## config.mk

```make
export PLATFORM = asap7
export DESIGN_NAME = pc_ctrl
export DESIGN_NICKNAME = d
export VERILOG_FILES = /design/src/rtl/core_pkg.sv /design/src/rtl/pc_target.sv /design/src/rtl/pc_ctrl.sv
export SDC_FILE = /design/constraint.sdc
export NUM_CORES = 1
export LEC_CHECK = 0
export BUFFER_PORTS_ARGS = -buffer_cell BUFx2_ASAP7_75t_R
export CELL_PAD_IN_SITES_DETAIL_PLACEMENT = 0
export CELL_PAD_IN_SITES_GLOBAL_PLACEMENT = 1
export CORE_MARGIN = 1.2
export CORE_UTILIZATION = 30
export CORNER = TC
export CTS_CLUSTER_DIAMETER = 5
export DETAILED_ROUTE_END_ITERATION = 10
export PLACE_DENSITY = 0.57
export SLEW_MARGIN = 20
export SYNTH_ARGS = -nofsm -noshare
export SYNTH_HDL_FRONTEND = slang
export SYNTH_SLANG_ARGS = --single-unit
```

## constraint.sdc

```tcl
# times in ps, capacitances in fF
create_clock -name clk_i -period 580 [get_ports clk_i]
set_input_delay 87 -clock clk_i [delete_from_list [all_inputs] [get_ports clk_i]]
set_output_delay 87 -clock clk_i [all_outputs]
set_load 10 [all_outputs]
```

## src/rtl/core_pkg.sv

```systemverilog
// Shared core definitions: branch-unit pc_sel encoding and the fetch sequencer states.
package core_pkg;

   localparam logic [1:0] PC_SEQ = 2'b00;
   localparam logic [1:0] PC_REL = 2'b01;
   localparam logic [1:0] PC_REG = 2'b10;

   typedef enum logic [2:0] {
      PC_BOOT,
      PC_RUN,
      PC_WAIT_MEM,
      PC_HELD,
      PC_HALT
   } pc_state_e;

endpackage

```

## src/rtl/pc_target.sv

```systemverilog
// Redirect target adder and word-alignment check for the fetch sequencer.
module pc_target
   import core_pkg::*;
#(
   parameter int XLEN = 32
) (
   input  logic [1:0]      i_pc_sel,
   input  logic [XLEN-1:0] i_ex_pc,
   input  logic [XLEN-1:0] i_imm,
   input  logic [XLEN-1:0] i_rs1,
   output logic [XLEN-1:0] o_target,
   output logic            o_misalign
);

   logic [XLEN-1:0] w_rel_sum;
   logic [XLEN-1:0] w_reg_sum;

   assign w_rel_sum = i_ex_pc + i_imm;
   assign w_reg_sum = i_rs1 + i_imm;

   // Register-indirect targets drop bit 0; anything else uses the PC-relative sum.
   assign o_target   = (i_pc_sel == PC_REG) ? {w_reg_sum[XLEN-1:1], 1'b0} : w_rel_sum;
   assign o_misalign = |o_target[1:0];

endmodule

```

## src/rtl/pc_ctrl.sv

```systemverilog
// IF-stage program counter, instruction-memory request sequencer and one-entry skid buffer.
module pc_ctrl
   import core_pkg::*;
#(
   parameter int              XLEN     = 32,
   parameter logic [XLEN-1:0] RESET_PC = '0
) (
   input  logic            clk_i,
   input  logic            rst_i,
   input  logic            stall_i,
   input  logic            ex_valid_i,
   input  logic [1:0]      pc_sel_i,
   input  logic [XLEN-1:0] ex_pc_i,
   input  logic [XLEN-1:0] imm_i,
   input  logic [XLEN-1:0] rs1_i,
   output logic            imem_req_o,
   output logic [XLEN-1:0] imem_addr_o,
   input  logic            imem_ready_i,
   input  logic [31:0]     imem_rdata_i,
   output logic            if_valid_o,
   output logic [31:0]     if_instr_o,
   output logic [XLEN-1:0] if_pc_o,
   output logic            flush_o,
   output logic            misalign_o,
   output logic            halted_o
);

   pc_state_e       r_state, w_state_n;
   logic [XLEN-1:0] r_pc, w_pc_n;
   logic [XLEN-1:0] r_pend, w_pend_n;
   logic            r_disc, w_disc_n;
   logic [31:0]     r_skid_instr;
   logic [XLEN-1:0] r_skid_pc;
   logic            r_misal;

   logic [XLEN-1:0] w_tgt;
   logic            w_tgt_bad;
   logic            w_redir;
   logic            w_req;
   logic            w_deliver;
   logic            w_present;
   logic            w_skid_ld;

   pc_target #(.XLEN(XLEN)) u_target (
      .i_pc_sel   (pc_sel_i),
      .i_ex_pc    (ex_pc_i),
      .i_imm      (imm_i),
      .i_rs1      (rs1_i),
      .o_target   (w_tgt),
      .o_misalign (w_tgt_bad)
   );

   assign w_redir = ~rst_i & ex_valid_i & ((pc_sel_i == PC_REL) | (pc_sel_i == PC_REG))
                    & (r_state != PC_HALT);

   // Next-state / fetch decisions; a redirect overrides whatever the state would do.
   always_comb begin
      w_state_n = r_state;
      w_pc_n    = r_pc;
      w_pend_n  = r_pend;
      w_disc_n  = r_disc;
      w_skid_ld = 1'b0;
      w_req     = 1'b0;
      w_deliver = 1'b0;
      w_present = 1'b0;
      case (r_state)
         PC_BOOT: w_state_n = PC_RUN;
         PC_RUN: begin
            w_req = ~stall_i & ~w_redir;
            if (w_req) begin
               if (imem_ready_i) begin
                  w_deliver = 1'b1;
                  w_pc_n    = r_pc + XLEN'(4);
               end else begin
                  w_state_n = PC_WAIT_MEM;
               end
            end
         end
         PC_WAIT_MEM: begin
            // address must stay put until the memory answers
            w_req = 1'b1;
            if (imem_ready_i) begin
               w_state_n = PC_RUN;
               if (r_disc) begin
                  w_pc_n   = r_pend;
                  w_disc_n = 1'b0;
               end else if (!stall_i) begin
                  w_deliver = 1'b1;
                  w_pc_n    = r_pc + XLEN'(4);
               end else begin
                  w_skid_ld = 1'b1;
                  w_pc_n    = r_pc + XLEN'(4);
                  w_state_n = PC_HELD;
               end
            end
         end
         PC_HELD: begin
            if (!stall_i) begin
               w_present = 1'b1;
               w_state_n = PC_RUN;
            end
         end
         PC_HALT: ;
         default: w_state_n = PC_BOOT;
      endcase
      if (w_redir) begin
         w_deliver = 1'b0;
         w_present = 1'b0;
         w_skid_ld = 1'b0;
         if (w_tgt_bad) begin
            // faulting redirect: freeze the PC and stop fetching
            w_pc_n    = r_pc;
            w_disc_n  = 1'b0;
            w_state_n = PC_HALT;
         end else if ((r_state == PC_WAIT_MEM) && !imem_ready_i) begin
            // request in flight: remember the target, drop the word when it lands
            w_pc_n    = r_pc;
            w_pend_n  = w_tgt;
            w_disc_n  = 1'b1;
            w_state_n = PC_WAIT_MEM;
         end else begin
            w_pc_n    = w_tgt;
            w_disc_n  = 1'b0;
            w_state_n = PC_RUN;
         end
      end
   end

   // State, PC, pending target, skid buffer and misalign pulse registers.
   always_ff @(posedge clk_i) begin
      if (rst_i) begin
         r_state      <= PC_BOOT;
         r_pc         <= RESET_PC;
         r_pend       <= '0;
         r_disc       <= 1'b0;
         r_skid_instr <= '0;
         r_skid_pc    <= '0;
         r_misal      <= 1'b0;
      end else begin
         r_state <= w_state_n;
         r_pc    <= w_pc_n;
         r_pend  <= w_pend_n;
         r_disc  <= w_disc_n;
         r_misal <= w_redir & w_tgt_bad;
         if (w_skid_ld) begin
            r_skid_instr <= imem_rdata_i;
            r_skid_pc    <= r_pc;
         end
      end
   end

   assign imem_req_o  = w_req & ~rst_i;
   assign imem_addr_o = r_pc;
   assign if_valid_o  = (w_deliver | w_present) & ~rst_i;
   assign if_instr_o  = !if_valid_o ? 32'h0 : (w_present ? r_skid_instr : imem_rdata_i);
   assign if_pc_o     = !if_valid_o ? '0 : (w_present ? r_skid_pc : r_pc);
   assign flush_o     = w_redir & ~w_tgt_bad;
   assign misalign_o  = r_misal;
   assign halted_o    = (r_state == PC_HALT);

endmodule
```

## asap7_excerpts/config.mk

```make
# Some lines of asap7/config.mk
# A value set with ?= is a default, which the design's own settings replace.
export DONT_USE_CELLS          = *x1p*_ASAP7* *xp*_ASAP7*
export DONT_USE_CELLS          += SDF* ICG*
export PLACE_DENSITY ?= 0.60
export MIN_ROUTING_LAYER       ?= M2
export MIN_CLK_ROUTING_LAYER   ?= M4
export MAX_ROUTING_LAYER       ?= M7
```

## asap7_excerpts/tech.lef

```lef
# Some lines of asap7/lef/asap7_tech_1x_201209.lef
LAYER M2
  TYPE ROUTING ;
  DIRECTION HORIZONTAL ;
  WIDTH 0.018 ;
  PITCH 0.045 0.036 ;
END M2
LAYER M3
  TYPE ROUTING ;
  DIRECTION VERTICAL ;
  PITCH 0.036 ;
  WIDTH 0.018 ;
END M3
LAYER M4
  TYPE ROUTING ;
  DIRECTION HORIZONTAL ;
  PITCH 0.048 ;
  WIDTH 0.024 ;
END M4
LAYER M5
  TYPE ROUTING ;
  DIRECTION VERTICAL ;
  PITCH 0.048 ;
  WIDTH 0.024 ;
END M5
LAYER M6
  TYPE ROUTING ;
  DIRECTION HORIZONTAL ;
  PITCH 0.064 ;
  WIDTH 0.032 ;
END M6
LAYER M7
  TYPE ROUTING ;
  DIRECTION VERTICAL ;
  PITCH 0.064 ;
  WIDTH 0.032 ;
  TYPE ROUTING ;
  DIRECTION VERTICAL ;
END M7
# Some lines of asap7/lef/asap7sc7p5t_28_R_1x_220121a.lef
SITE asap7sc7p5t
  CLASS CORE ;
  SIZE 0.054 BY 0.270 ;
END asap7sc7p5t
```

## asap7_excerpts/setRC.tcl

```tcl
# Some lines of asap7/setRC.tcl
# kohm/um and fF/um, for estimates until the routed wires are extracted.
set_layer_rc -layer M2 -resistance 4.62311E-02 -capacitance 1.84542E-01
set_layer_rc -layer M3 -resistance 3.63251E-02 -capacitance 1.53955E-01
set_layer_rc -layer M4 -resistance 2.03083E-02 -capacitance 1.89434E-01
set_layer_rc -layer M5 -resistance 1.93005E-02 -capacitance 1.71593E-01
set_layer_rc -layer M6 -resistance 1.18619E-02 -capacitance 1.76146E-01
set_layer_rc -layer M7 -resistance 1.25311E-02 -capacitance 1.47030E-01
set_wire_rc -signal -resistance 3.23151E-02 -capacitance 1.73323E-01
set_wire_rc -clock -resistance 5.13971E-02 -capacitance 1.44549E-01
```

## asap7_excerpts/cells.lib

```liberty
/* Excerpt of the cell library that the flow read, with its values unchanged. It holds, for a
   selection of cell families, the type with the most instances after synthesis (run 1). Some cells
   of the worst setup path after synthesis (run 1) are included. Delay tables are given for some
   arcs of that path, cut to the rows and columns near its slews and loads. Where several tables fit
   an arc's edges, the slowest sets its delay; tables that set no delay on this path are left out.
   All files have the units and conditions of the first. Everything else is left out. */
/* asap7/lib/NLDM/asap7sc7p5t_INVBUF_RVT_TT_nldm_220122.lib.gz */
library (asap7sc7p5t_INVBUF_RVT_TT_nldm_211120) {
  delay_model : table_lookup;
  capacitive_load_unit (1,ff);
  leakage_power_unit : "1pW";
  time_unit : "1ps";
  voltage_unit : "1V";
  nom_temperature : 25;
  nom_voltage : 0.7;
  operating_conditions (PVT_0P7V_25C) {
    process : 1;
    temperature : 25;
    voltage : 0.7;
  }
  lu_table_template (delay_template_7x7_x1) {
    variable_1 : input_net_transition;
    variable_2 : total_output_net_capacitance;
  }
  cell (BUFx2_ASAP7_75t_R) {
    area : 0.0729;
    pin (Y) {
      direction : output;
      function : "A";
      timing () {
        related_pin : "A";
        timing_sense : positive_unate;
        timing_type : combinational;
        cell_rise (delay_template_7x7_x1) {
          index_1 ("5, 10, 20, 40");
          index_2 ("1.44, 2.88, 5.76, 11.52");
          values ( \
            "17.1391, 20.4947, 26.5415, 38.1179", \
            "18.9382, 22.2233, 28.3809, 39.8884", \
            "22.2077, 25.515, 31.5351, 43.0399", \
            "27.6291, 31.04, 37.1229, 48.6769" \
          );
        }
      }
    }
    pin (A) {
      direction : input;
      capacitance : 0.534279;
      rise_capacitance : 0.534279;
      fall_capacitance : 0.53423;
    }
  }
  cell (INVx1_ASAP7_75t_R) {
    area : 0.04374;
    pin (Y) {
      direction : output;
      function : "!A";
      timing () {
        related_pin : "A";
        timing_sense : negative_unate;
        timing_type : combinational;
        cell_fall (delay_template_7x7_x1) {
          index_1 ("20, 40");
          index_2 ("2.88, 5.76, 11.52");
          values ( \
            "18.4017, 27.697, 46.399", \
            "24.5832, 35.049, 53.655" \
          );
        }
      }
    }
    pin (A) {
      direction : input;
      capacitance : 0.619928;
      rise_capacitance : 0.619928;
      fall_capacitance : 0.619647;
    }
  }
}
/* asap7/lib/NLDM/asap7sc7p5t_OA_RVT_TT_nldm_211120.lib.gz */
library (asap7sc7p5t_OA_RVT_TT_nldm_211120) {
  lu_table_template (delay_template_7x7_x1) {
    variable_1 : input_net_transition;
    variable_2 : total_output_net_capacitance;
  }
  cell (OA211x2_ASAP7_75t_R) {
    area : 0.11664;
    leakage_power () {
      value : 158.446;
    }
    pin (Y) {
      direction : output;
      function : "(A1 * B * C) + (A2 * B * C)";
      timing () {
        related_pin : "B";
        timing_sense : positive_unate;
        timing_type : combinational;
        when : "(A1 * !A2 * C)";
        cell_fall (delay_template_7x7_x1) {
          index_1 ("10, 20");
          index_2 ("5.76, 11.52, 23.04");
          values ( \
            "47.0865, 58.0509, 77.7119", \
            "50.4735, 61.4356, 81.1039" \
          );
        }
      }
    }
    pin (A1) {
      direction : input;
      capacitance : 0.488092;
      rise_capacitance : 0.483123;
      fall_capacitance : 0.488092;
    }
    pin (A2) {
      direction : input;
      capacitance : 0.516908;
      rise_capacitance : 0.516651;
      fall_capacitance : 0.516908;
    }
    pin (B) {
      direction : input;
      capacitance : 0.393812;
      rise_capacitance : 0.393812;
      fall_capacitance : 0.387549;
    }
    pin (C) {
      direction : input;
      capacitance : 0.404454;
      rise_capacitance : 0.404454;
      fall_capacitance : 0.395856;
    }
  }
}
/* asap7/lib/NLDM/asap7sc7p5t_SIMPLE_RVT_TT_nldm_211120.lib.gz */
library (asap7sc7p5t_SIMPLE_RVT_TT_nldm_211120) {
  lu_table_template (delay_template_7x7_x1) {
    variable_1 : input_net_transition;
    variable_2 : total_output_net_capacitance;
  }
  cell (AND2x2_ASAP7_75t_R) {
    area : 0.08748;
    leakage_power () {
      value : 149.786;
    }
    pin (Y) {
      direction : output;
      function : "(A * B)";
    }
    pin (A) {
      direction : input;
      capacitance : 0.483326;
      rise_capacitance : 0.483326;
      fall_capacitance : 0.470103;
    }
    pin (B) {
      direction : input;
      capacitance : 0.526322;
      rise_capacitance : 0.526025;
      fall_capacitance : 0.526322;
    }
  }
  cell (AND3x1_ASAP7_75t_R) {
    area : 0.08748;
    pin (Y) {
      direction : output;
      function : "(A * B * C)";
      timing () {
        related_pin : "B";
        timing_sense : positive_unate;
        timing_type : combinational;
        cell_fall (delay_template_7x7_x1) {
          index_1 ("20, 40");
          index_2 ("1.44, 2.88");
          values ( \
            "22.4385, 27.3335", \
            "27.6454, 32.6509" \
          );
        }
      }
    }
    pin (A) {
      direction : input;
      capacitance : 0.589755;
      rise_capacitance : 0.589102;
      fall_capacitance : 0.589755;
    }
    pin (B) {
      direction : input;
      capacitance : 0.553015;
      rise_capacitance : 0.553015;
      fall_capacitance : 0.541101;
    }
    pin (C) {
      direction : input;
      capacitance : 0.55229;
      rise_capacitance : 0.55229;
      fall_capacitance : 0.539277;
    }
  }
  cell (AND5x1_ASAP7_75t_R) {
    area : 0.11664;
    pin (Y) {
      direction : output;
      function : "(A * B * C * D * E)";
      timing () {
        related_pin : "E";
        timing_sense : positive_unate;
        timing_type : combinational;
        cell_rise (delay_template_7x7_x1) {
          index_1 ("10, 20, 40");
          index_2 ("5.76, 11.52");
          values ( \
            "61.6169, 85.1596", \
            "63.2084, 86.7433", \
            "65.7611, 89.3145" \
          );
        }
      }
    }
    pin (A) {
      direction : input;
      capacitance : 0.515454;
      rise_capacitance : 0.513543;
      fall_capacitance : 0.515454;
    }
    pin (B) {
      direction : input;
      capacitance : 0.467662;
      rise_capacitance : 0.467662;
      fall_capacitance : 0.45698;
    }
    pin (C) {
      direction : input;
      capacitance : 0.466734;
      rise_capacitance : 0.466734;
      fall_capacitance : 0.454886;
    }
    pin (D) {
      direction : input;
      capacitance : 0.468173;
      rise_capacitance : 0.468173;
      fall_capacitance : 0.455267;
    }
    pin (E) {
      direction : input;
      capacitance : 0.505024;
      rise_capacitance : 0.505024;
      fall_capacitance : 0.491115;
    }
  }
  cell (NAND2x1_ASAP7_75t_R) {
    area : 0.08748;
    leakage_power () {
      value : 91.2355;
    }
    pin (Y) {
      direction : output;
      function : "(!A) + (!B)";
      timing () {
        related_pin : "B";
        timing_sense : negative_unate;
        timing_type : combinational;
        cell_rise (delay_template_7x7_x1) {
          index_1 ("5, 10, 20");
          index_2 ("1.44, 2.88");
          values ( \
            "11.4826, 17.3441", \
            "13.1686, 19.0423", \
            "16.7799, 22.6515" \
          );
        }
        cell_fall (delay_template_7x7_x1) {
          index_1 ("40, 80");
          index_2 ("0.72, 1.44");
          values ( \
            "12.9037, 16.8992", \
            "15.9811, 21.3879" \
          );
        }
      }
    }
    pin (A) {
      direction : input;
      capacitance : 0.990183;
      rise_capacitance : 0.990183;
      fall_capacitance : 0.953971;
    }
    pin (B) {
      direction : input;
      capacitance : 0.990331;
      rise_capacitance : 0.988843;
      fall_capacitance : 0.990331;
    }
  }
}
```

# Word-level counts from Yosys, hierarchy flattened
# Cells that the tools add are included.
# op_classes
reduce_logical	11
n_addsub	3
bitwise_logic	14
mux	43
n_eq_ne	15
# ops
operator	count
32-bit two-way mux	12
32-bit adder	2
32-bit case mux with 2 select lines	1
32-bit by 3-bit adder with 32-bit output (second input constant)	1
1-bit two-way mux	18
3-bit two-way mux	6
3-bit != test (second input constant)	6
3-bit case mux with 5 select lines	1
1-bit bitwise AND	8
3-bit by 2-bit equality test with 1-bit output (second input constant)	2
2-bit two-way mux	3
6-bit AND reduction	1
5-bit AND reduction	1
2-bit != test (second input constant)	2
1-bit NOT	4
1-bit case mux with 2 select lines	2
2-bit nonzero test	2
3-bit by 1-bit equality test with 1-bit output (second input constant)	1
3-bit equality test (second input constant)	1
3-bit zero test	1
3-bit AND reduction	1
3-bit nonzero test	1
2-bit by 1-bit equality test with 1-bit output (second input constant)	1
2-bit equality test (second input constant)	1
6 further kinds	7
# word_totals
inputBits	135
register_bits	133
word_cells	93
out_inout_bits	101

# Logic depth before layout (Yosys ltp)
# Gate-level depths: netlist (run 1).
# depth
word_depth	12
mapped_depth	12
ltp_nobuf	11

# By module
# A second synthesis (run 1) with hierarchy kept.
# hier_totals
cells_unflattened	1643
hier_area_um2	198.026
# by_module_without_submodules
mod	seq_area_each_um2	cells_per_inst	area_per_inst_um2	n_inst
pc_ctrl	38.783	849	109.175	1
pc_target	0.000	794	88.851	1

# Worst setup path before layout (run 1)
# OpenSTA, ideal clock, no wires.
# synth_timing
kind	in2out
from	input port rst_i
to	output port if_instr_o[10]
stages	10
path_buffers	4
setup_slack_ps	88.1
arrival_ps	404.9
required_ps	493.0
cell_sequence	BUFx2 > INVx1 > AND3x1 > NAND2x1 > BUFx2 > AND5x1 > BUFx2 > BUFx2 > NAND2x1 > OA211x2
# synth_between
elab_chain_len	12
elab_cells_between_ends	14
classes_between	6 x mux; 8 x bitwise
# synth_rtl
item	line	source
from (decl)	pc_ctrl.sv:9	input logic rst_i,
1-bit NOT (*)	pc_ctrl.sv:53, pc_ctrl.sv:154	
1-bit bitwise AND (2 in a row)	pc_ctrl.sv:53	assign w_redir = ~rst_i & ex_valid_i & ((pc_sel_i == PC_REL) | (pc_sel_i == PC_REG))
1-bit bitwise AND	pc_ctrl.sv:54	& (r_state != PC_HALT);
1-bit NOT	pc_ctrl.sv:69	w_req = ~stall_i & ~w_redir;
1-bit bitwise AND	pc_ctrl.sv:69	
1-bit two-way mux	pc_ctrl.sv:70	if (w_req) begin
1-bit case mux with 2 select lines	pc_ctrl.sv:66	case (r_state)
1-bit two-way mux	pc_ctrl.sv:106	if (w_redir) begin
1-bit OR	pc_ctrl.sv:154	assign if_valid_o = (w_deliver | w_present) & ~rst_i;
1-bit bitwise AND	pc_ctrl.sv:154	
32-bit two-way mux (*)	pc_ctrl.sv:155	assign if_instr_o = !if_valid_o ? 32'h0 : (w_present ? r_skid_instr : imem_rdata_i);
to (decl)	pc_ctrl.sv:21	output logic [31:0] if_instr_o,
# Every way passes the cells marked *; elsewhere a longest branch is shown, timed or not.

# Final worst setup path (run 1)
# layout_timing
from	register r_state[0]
to	output port if_pc_o[26]
# layout_between
elab_chain_len	10
elab_cells_between_ends	16
classes_between	4 x eq/ne; 7 x mux; 5 x bitwise
# layout_rtl
item	line	source
from (decl)	pc_ctrl.sv:28	pc_state_e r_state, w_state_n;
from (signal assigned)	pc_ctrl.sv:140	r_state <= w_state_n;
3-bit != test	pc_ctrl.sv:54	
1-bit bitwise AND	pc_ctrl.sv:54	
1-bit NOT	pc_ctrl.sv:69	
1-bit bitwise AND	pc_ctrl.sv:69	
1-bit two-way mux	pc_ctrl.sv:70	
1-bit case mux with 2 select lines	pc_ctrl.sv:66	
1-bit two-way mux	pc_ctrl.sv:106	
1-bit OR	pc_ctrl.sv:154	
1-bit bitwise AND	pc_ctrl.sv:154	
32-bit two-way mux (*)	pc_ctrl.sv:156	assign if_pc_o = !if_valid_o ? '0 : (w_present ? r_skid_pc : r_pc);
to (decl)	pc_ctrl.sv:22	output logic [XLEN-1:0] if_pc_o,
# Marked as above.

# Cells and area after synthesis (run 1), for the excerpt's cell types
# synth_cells_by_type
cell	count	area_um2
NAND2x1	187	16.359
OA211x2	183	21.345
AND2x2	137	11.985
BUFx2	132	9.623
INVx1	114	4.986
AND3x1	73	6.386
AND5x1	4	0.467
other types (40)	909	131.862
all cells	1739	203.012

# Slew, load and delay along the worst setup path after synthesis (run 1)
# OpenSTA, ideal clock, no wires.
# synth_launch
kind	in2out
input_arrival_ps	87.0
# synth_path_arcs
cell	arc	edge_in_out	input_slew_ps	output_load_fF	arc_delay_ps	out_arrival_ps
BUFx2	A -> Y	rise -> rise	0.0	4.38	21.9	108.9
INVx1	A -> Y	rise -> fall	23.1	4.61	25.1	133.9
AND3x1	B -> Y	fall -> fall	34.4	2.39	29.5	163.4
NAND2x1	B -> Y	fall -> rise	19.4	2.87	22.4	185.8
BUFx2	A -> Y	rise -> rise	34.5	5.03	34.0	219.8
AND5x1	E -> Y	rise -> rise	26.2	1.07	44.8	264.6
BUFx2	A -> Y	rise -> rise	19.8	5.34	30.6	295.2
BUFx2	A -> Y	rise -> rise	27.2	9.89	41.8	337.1
NAND2x1	B -> Y	rise -> fall	46.8	0.39	11.5	348.5
OA211x2	B -> Y	fall -> fall	13.5	10.00	56.4	404.9
# synth_path_end
arrival_ps	404.9
required_ps	493.0
setup_slack_ps	88.1

==> summary.txt, run 1 <==
Status
  – Status: complete, no violations

Worst setup path
  – Crit path max-delay family: buffers and inverters
  – Worst Path Buf+Inv: 4
  – Crit path capture type: output pin
  – Worst path slowest cell: OA211x2
  – Critical setup path kind: flip-flop to output pin
  – Arr. time, crit path: 481 ps
  – Max stage delay on crit path: 72 ps
  – CP Data Required Time: 493 ps
  – Worst-path cell chain: INVx1 > OR3x1 > NAND2x1 > BUFx8 > AND5x1 > BUFx6f > OA211x2 > BUFx2
  – Worst Setup Start Kind: flip-flop
  – CP max FO: between 60 and 70

Global routing
  – GRT overflow: 0
  – First-pass GRT wire length: 8620 µm
  – Vias in the first global route: around 15000
  – Largest net degree at the start of global routing: 98
  – Tot GR Track Use: 0.08456

Layout
  – Final Core Density: 0.3420
  – Layout Cell Area excl Fill: 227.4 µm²
  – Area delta synth->final: 12.00%
  – Share of layout cells above drive strength 1: 0.4794
  – ANT cells: 0
  – Multi-input logic area: 149.6 µm²
  – Fill count: 3293
  – Nets@finish: 2020
  – Reg area: 38.81 µm²

Synth
  – Post-synth top area share: 0.1910
  – Simple-gate portion of the synthesized area: 0.2826
  – Largest cells by area after synthesis: DFFHQNx1 (19%), OA211x2 (11%), NAND2x1 (8.1%)
  – Area of the mapped netlist: 203.0 µm²
  – Yosys warns: 1
  – Main synth FF type: DFFHQNx1
  – Register area share after synthesis: 0.1910
  – Compound-Gate Fraction of Synth Area: 0.3280
  – Largest family of logic cells by synthesized area: compound AO/OA/AOI/OAI gates
  – Netlist cell types: 47
  – Yosys top cell by area: DFFHQNx1
  – Gate Count Post-Synth: 1739
  – Share of flip-flops with an asynchronous set or reset after synthesis: 0
  – Post-synthesis xor/xnor area fraction: 0.09329
  – Adder-cell share of the synthesized area: 0.03239
  – Syn nets: 1876
  – Avg Cell Area, Syn: roughly 0.12 µm²
  – Flops & latches, synth: 133

STA
  – Slew headroom: 0.3401
  – Fin Clk Skew: 8.735 ps
  – Final setup viols: 0
  – Final-report hold violation count: 0
  – Worst-Margin Slew: 211.2 ps
  – Setup TNS: 0 ps
  – Maximum clock rate: about 1800 MHz
  – RSZ-0062 raised after global routing: false
  – Max Slew Vio Count: 0
  – Final period util: 0.9791
  – Tmin final: about 570 ps
  – Fin Hold WS: 39.64 ps

Power
  – Share of power burned in registers: 0.288
  – Combinational Power Share: 0.377
  – Leakage: 211.1 nW
  – Cell-internal power: 0.7356 mW
  – Switching power total: between 0.3 and 0.4 mW
  – Worst VDD drop: 2400 µV
  – Sw frac: 0.3323
  – Cell area power density: 4847 nW/µm²
  – Clock share of power: 0.336
  – Overall Power: 1.102 mW

Routing
  – DR vias/cell: 7.862
  – M2 WL: 2624 µm
  – Routed Antenna Nets: 0
  – DRT Wirelength: 5840 µm
  – DR vias: ~17000
  – DRC Markers: 0
  – Drt pass-1 iters: 4
  – M3 WL: 2584 µm
  – M4 Wirelength: 440 µm
  – Routed len/inst: 2.739 µm
  – First DRT Iteration DRCs: about 470

CTS
  – CTS tree: done
  – Root Buffer: BUFx8
  – Clock Pin Slew Worst Setup and Hold Paths: 12 ps
  – Max clock buf depth: 2
  – Clk sinks: 133
  – H-tree Lvls: 4
  – Clock latency on the worst-skew pair: 81 ps
  – Num CTS Buffers: 17

Die
  – CORE AREA: 664.8 µm²
  – Die Area: 807.3 µm²
  – Row count: 95
  – I/O pin count: 236
  – Die W: 28.41 µm
  – Starting Density: 0.3054
  – Chip height: 28.41 µm

Placement
  – GP Congestion: 0.5619
  – Placed Area: approximately 220 µm²
  – DP HPWL: 4692 µm
  – IO Port Bufs: 235

Run
  – Max Cap Viol: 0

Min path
  – Hold Path Class: input pin to flip-flop
flip-flops by register name, summed over array words and instances (netlist names):
register,flops
imem_addr_o,32
misalign_o,1
r_disc,1
r_pend,32
r_skid_instr,32
r_skid_pc,32
r_state,3
repair_timing:
| action | 4_1_cts | 5_1_grt |
|---|---|---|
| gates resized for setup | 3 | 6 |
| setup endpoints to repair | 15 | 64 |
| hold buffers | 0 | 0 |
| setup buffers | 0 | 0 |
cells by family after synthesis:
logic type / after synthesis
buffers and inverters: 248
adder cells (fa/ha/maj): 49
XOR/XNOR: 118
AND/OR/NAND/NOR: 628
AO/OA/AOI/OAI: 563
flip-flops: 133
routing by layer:
| layer | global-route usage | share of wire |
|---|---|---|
| M2 | 0.2159 | 0.45 |
| M4 | 0.02192 | 0.075 |
| M7 | 0 | 0 |
| M3 | 0.1551 | 0.44 |
| M5 | 0.02093 | 0.033 |
| M6 | 0 | 0 |
power by group through the flow:
stage / Clock [mW] / Sequential (mW) / Combinational, mW
floorplan: 0 / 0.320 / 0.345
global placement: 0 / 0.324 / 0.415
detailed placement: 0 / 0.324 / 0.415
CTS: 0.375 / 0.317 / 0.416
global route: 0.384 / 0.318 / 0.435
finish: 0.370 / 0.317 / 0.415
per-stage QoR:
step           setup slack [ps]  std cells
3_3_place_gp              64.02       2102
6_report                  12.11       2132
3_5_place_dp              58.18       2102
5_1_grt                  0.6851       2132
2_1_floorplan             88.11       1739
4_1_cts                   3.293       2132
cell type report:
| class | count | share of cell area |
|---|---|---|
| Clock buffer | 30 | 0.03116 |
| Multi-Input combinational cell | 1358 | 0.6582 |
| Tap cell | 238 | 0.03052 |
| Sequential cell | 133 | 0.1707 |
| Timing Repair Buffer | 258 | 0.08714 |
| Inverter | 115 | 0.02231 |
worst paths after layout:
kind,startpoint,to,slack [ps],cells past startpoint
max reg2reg,imem_addr_o[5],imem_addr_o[30],105,9
min reg2reg,r_pend[12],r_pend[12],58,1
min,imem_rdata_i[2],r_skid_instr[2],40,2
max,r_state[0],if_pc_o[26],12,8
cell usage in the layout (no fill, tap or decap), drive strengths merged, types with 13 or more instances in the layout:
master / n
XOR2: 73
NOR2: 33
DFFHQN: 133
AND2: 137
BUF: 288
OAI21: 52
AO32: 18
AOI211: 15
AND3: 73
AO221: 27
AOI21: 27
MAJ: 47
XNOR2: 45
OA21: 54
OA211: 183
OR2: 34
NAND2: 187
AO21: 130
NAND3: 13
INV: 115
AND4: 32
OR3: 91
synth_stat cells (all sizes together) (6+ instances only):
master,number
NOR3,6
OR2,34
OA21,54
MAJ,47
AO22,10
AO31,12
OR4,12
AO21,130
AO221,27
NAND3,13
BUF,133
AOI211,15
AO32,18
AND3,73
OAI21,52
XNOR2,45
AND2,137
OA31,8
OA211,183
OR3,91
NAND2,187
OR5,6
OA33,6
NOR2,33
INV,115
AOI21,27
XOR2,73
AND4,32
DFFHQN,133
worst register-to-register path: stages (launching register included):
cell and delay (ps):
DFFHQNx1 65, OR5x1 78, OR5x1 80, OR4x2 65, OR4x1 50, NOR2x1 18, XNOR2x2 39, AO21x1 21
OA21x2 24, AO32x1 29
Power figures use the tool's default switching activity.
==> run 2, diff against run 1 <==
--- a/config.mk
+++ b/config.mk
@@ -5,7 +5,6 @@
 export SDC_FILE = /design/constraint.sdc
 export NUM_CORES = 1
 export LEC_CHECK = 0
-export BUFFER_PORTS_ARGS = -buffer_cell BUFx2_ASAP7_75t_R
 export CELL_PAD_IN_SITES_DETAIL_PLACEMENT = 0
 export CELL_PAD_IN_SITES_GLOBAL_PLACEMENT = 1
 export CORE_MARGIN = 1.2
@@ -13,7 +12,9 @@
 export CORNER = TC
 export CTS_CLUSTER_DIAMETER = 5
 export DETAILED_ROUTE_END_ITERATION = 10
-export PLACE_DENSITY = 0.57
+export DONT_BUFFER_PORTS = 1
+export GPL_ROUTABILITY_DRIVEN = 0
+export PLACE_DENSITY = 0.52
 export SLEW_MARGIN = 20
 export SYNTH_ARGS = -nofsm -noshare
 export SYNTH_HDL_FRONTEND = slang
==> summary.txt, run 2 (synthesis results as in run 1) <==
Min path
  – Hold Startpoint: rst_i
  – WHS Path Cells: 1 (-1)
  – Hold Path Class: input pin to flip-flop
  – Hold Path End: r_pend[30]

Routing
  – Routed len/inst: 3.091 µm (+13%)
  – Routed Antenna Nets: 0 (unchanged)
  – DRT Wirelength: 5851 µm (+0.19%)
  – M3 WL: 2626 µm (+1.6%)
  – Drt pass-1 iters: 4 (unchanged)
  – DRC Markers: 0 (unchanged)
  – M2 WL: 2467 µm (-6.0%)
  – DR vias: 15670 (-6.5%)
  – DR vias/cell: 8.275 (+5.3%)
  – First DRT Iteration DRCs: 359 (-23%)
  – M4 Wirelength: 521 µm (+18%)

Worst setup path
  – Critical path's most frequent cell: NAND2x1
  – Worst Setup Start Kind: flip-flop
  – Worst reg2reg endpoint: imem_addr_o[30]
  – CP max FO: 85 (+31%)
  – Reg2reg path depth: 9 (unchanged)
  – Worst-path cell chain: INVx1 > OR3x1 > NAND2x1 > AND5x1 > BUFx10 > NAND2x1 > OA211x2
  – Worst Path Buf+Inv: 2 (-2)
  – Crit path max-delay family: simple AND/OR/NAND/NOR gates
  – Critical setup path kind: flip-flop to output pin
  – Max stage delay on crit path: 71 ps (about the same)
  – Critical path depth in cells: 7 (-1)
  – Register-to-register setup slack: 111 ps (+6 ps)
  – CP Data Required Time: 493 ps (about the same)
  – Launching point of the worst reg2reg path: imem_addr_o[5]
  – Crit path capture type: output pin
  – Arr. time, crit path: 468 ps (-13 ps)
  – Worst path slowest cell: DFFHQNx1

Placement
  – DP HPWL: 4641 µm (-1.1%)
  – Pre-CTS WS: 105.7 ps (+47.55 ps)
  – IO Port Bufs: 0 (-100%)
  – Placed cells: 1861 (-11%)

Layout
  – Final Core Density: 0.3156 (-0.02636)
  – Nets@finish: 1779 (-12%)
  – Area delta synth->final: 3.368%
  – ANT cells: 0 (unchanged)
  – Most common cell after layout, fill and taps aside: NAND2x1
  – Non-Filler Instances: 1893 (-11%)
  – Commonest cells after routing, fill and taps aside: NAND2x1 (187), OA211x2 (183), AND2x2 (137)
  – Share of layout cells above drive strength 1: 0.4024 (-0.07699)

Power
  – Cell-internal power: 0.7316 mW (-0.56%)
  – Leakage: 188.1 nW (-11%)
  – Switching power total: 0.3475 mW (-5.1%)
  – Clock share of power: 0.370 (+0.034)
  – Sw frac: 0.3220 (-0.01034)
  – Worst VDD drop: 2689 µV (+12%)
  – Share of power burned in registers: 0.293 (+0.005)
  – Cell area power density: 5143 nW/µm² (+6.1%)
  – Combinational Power Share: 0.337 (-0.040)

STA
  – Tmin final: 555.3 ps (-12.64 ps)
  – Final period util: 0.9573 (-0.02179)
  – Fin Hold WS: 10.62 ps (-29.01 ps)
  – Final-report hold violation count: 0 (unchanged)
  – Setup TNS: 0 ps (unchanged)
  – Slew headroom: 0.3093 (-0.03072)
  – Final setup viols: 0 (unchanged)
  – Maximum clock rate: 1801 MHz (+2.3%)
  – Fin Clk Skew: 6.988 ps (-1.747 ps)
  – Fin worst setup slack: 24.75 ps (+12.64 ps)
  – Worst-Margin Slew: 221.0 ps (+9.829 ps)
  – Max Slew Vio Count: 0 (unchanged)
  – RSZ-0062 raised after global routing: false

Global routing
  – Vias in the first global route: 13930 (-6.7%)
  – Largest net degree at the start of global routing: 98 (unchanged)
  – First-pass GRT wire length: 8458 µm (-1.9%)
  – GRT overflow: 0 (unchanged)
  – Tot GR Track Use: 0.08432 (-0.0002417)

CTS
  – Clk sinks: 133 (unchanged)
  – Max clock buf depth: 2 (unchanged)
  – Num CTS Buffers: 17 (unchanged)
  – Clock latency on the worst-skew pair: 80 ps (about the same)
  – Root Buffer: BUFx8
  – CTS tree: done
  – Setup bufs post-CTS: 0 (unchanged)
  – H-tree Lvls: 4 (unchanged)
  – Clock Pin Slew Worst Setup and Hold Paths: 12 ps (about the same)

Status
  – Status: complete, no violations

Die
  – Row count: 95 (unchanged)
  – Die Area: 807.3 µm² (unchanged)
  – Die W: 28.41 µm (unchanged)
  – Chip height: 28.41 µm (unchanged)
  – CORE AREA: 664.8 µm² (unchanged)
  – Starting Density: 0.3054 (unchanged)
  – I/O pin count: 236 (unchanged)

Run
  – Max Cap Viol: 0 (unchanged)
[run 2: cell types whose count changed in the layout (fill, tap and decap cells not counted), sizes merged]
cell and change:
INV +7, BUF -246
[run 2: worst reg2reg max path, delay by kind of cell (launching register included)]
kind / cells / stage delay, ps
AO/OA/AOI/OAI: 3 / 73
XOR/XNOR: 1 / 39
flip-flops: 1 / 64
AND/OR/NAND/NOR: 5 / 284
[run 2: layout make-up]
class | count | area (µm²)
inverters | 115 | 5.059
flip-flops and latches | 133 | 38.80
well taps | 238 | 6.940
repair buffers | 17 | 1.837
fillers | 3130 | 455.0
multi-input cells | 1358 | 149.5
clock buffers | 25 | 7.144
clock inverters | 7 | 0.5978
[run 2: worst max-delay path by stage]
stage,end,from,slack [ps]
2_1_floorplan,if_instr_o[10],rst_i,88
3_3_place_gp,imem_addr_o[30],pc_sel_i[1],110
3_5_place_dp,imem_addr_o[30],pc_sel_i[1],106
4_1_cts,if_instr_o[30],r_state[1],27
5_1_grt,if_pc_o[28],r_state[0],3
6_report,if_pc_o[28],r_state[0],25
[run 2: per-stage QoR]
| step | instance area [µm²] | total power, mW |
|---|---|---|
| 2_1_floorplan | 203.0 | 0.6651 |
| 3_3_place_gp | 202.1 | 0.6891 |
| 3_5_place_dp | 202.1 | 0.6890 |
| 4_1_cts | 209.8 | 1.088 |
| 5_1_grt | 209.9 | 1.114 |
| 6_report | 209.9 | 1.079 |
[run 2: routing by layer]
layer | up-vias | part of all wire | global-route usage
M1 | 6061 | - | -
M2 | 8735 | 0.42 | 0.2004
M3 | 726 | 0.45 | 0.1588
M4 | 139 | 0.089 | 0.02976
M5 | 4 | 0.040 | 0.02390
M6 | 0 | 0 | 0
M7 | - | 0 | 0
[run 2: timing repair]
item,4_1_cts,5_1_grt
setup endpoints to repair,0,5
hold buffers,0,0
gates resized for setup,0,1
[run 2: power groups by stage]
stage,Combinational (mW),Sequential [mW],Clock [mW]
floorplan,0.345,0.320,0
global placement,0.365,0.324,0
detailed placement,0.365,0.324,0
CTS,0.366,0.316,0.405
global route,0.382,0.317,0.415
finish,0.364,0.316,0.399
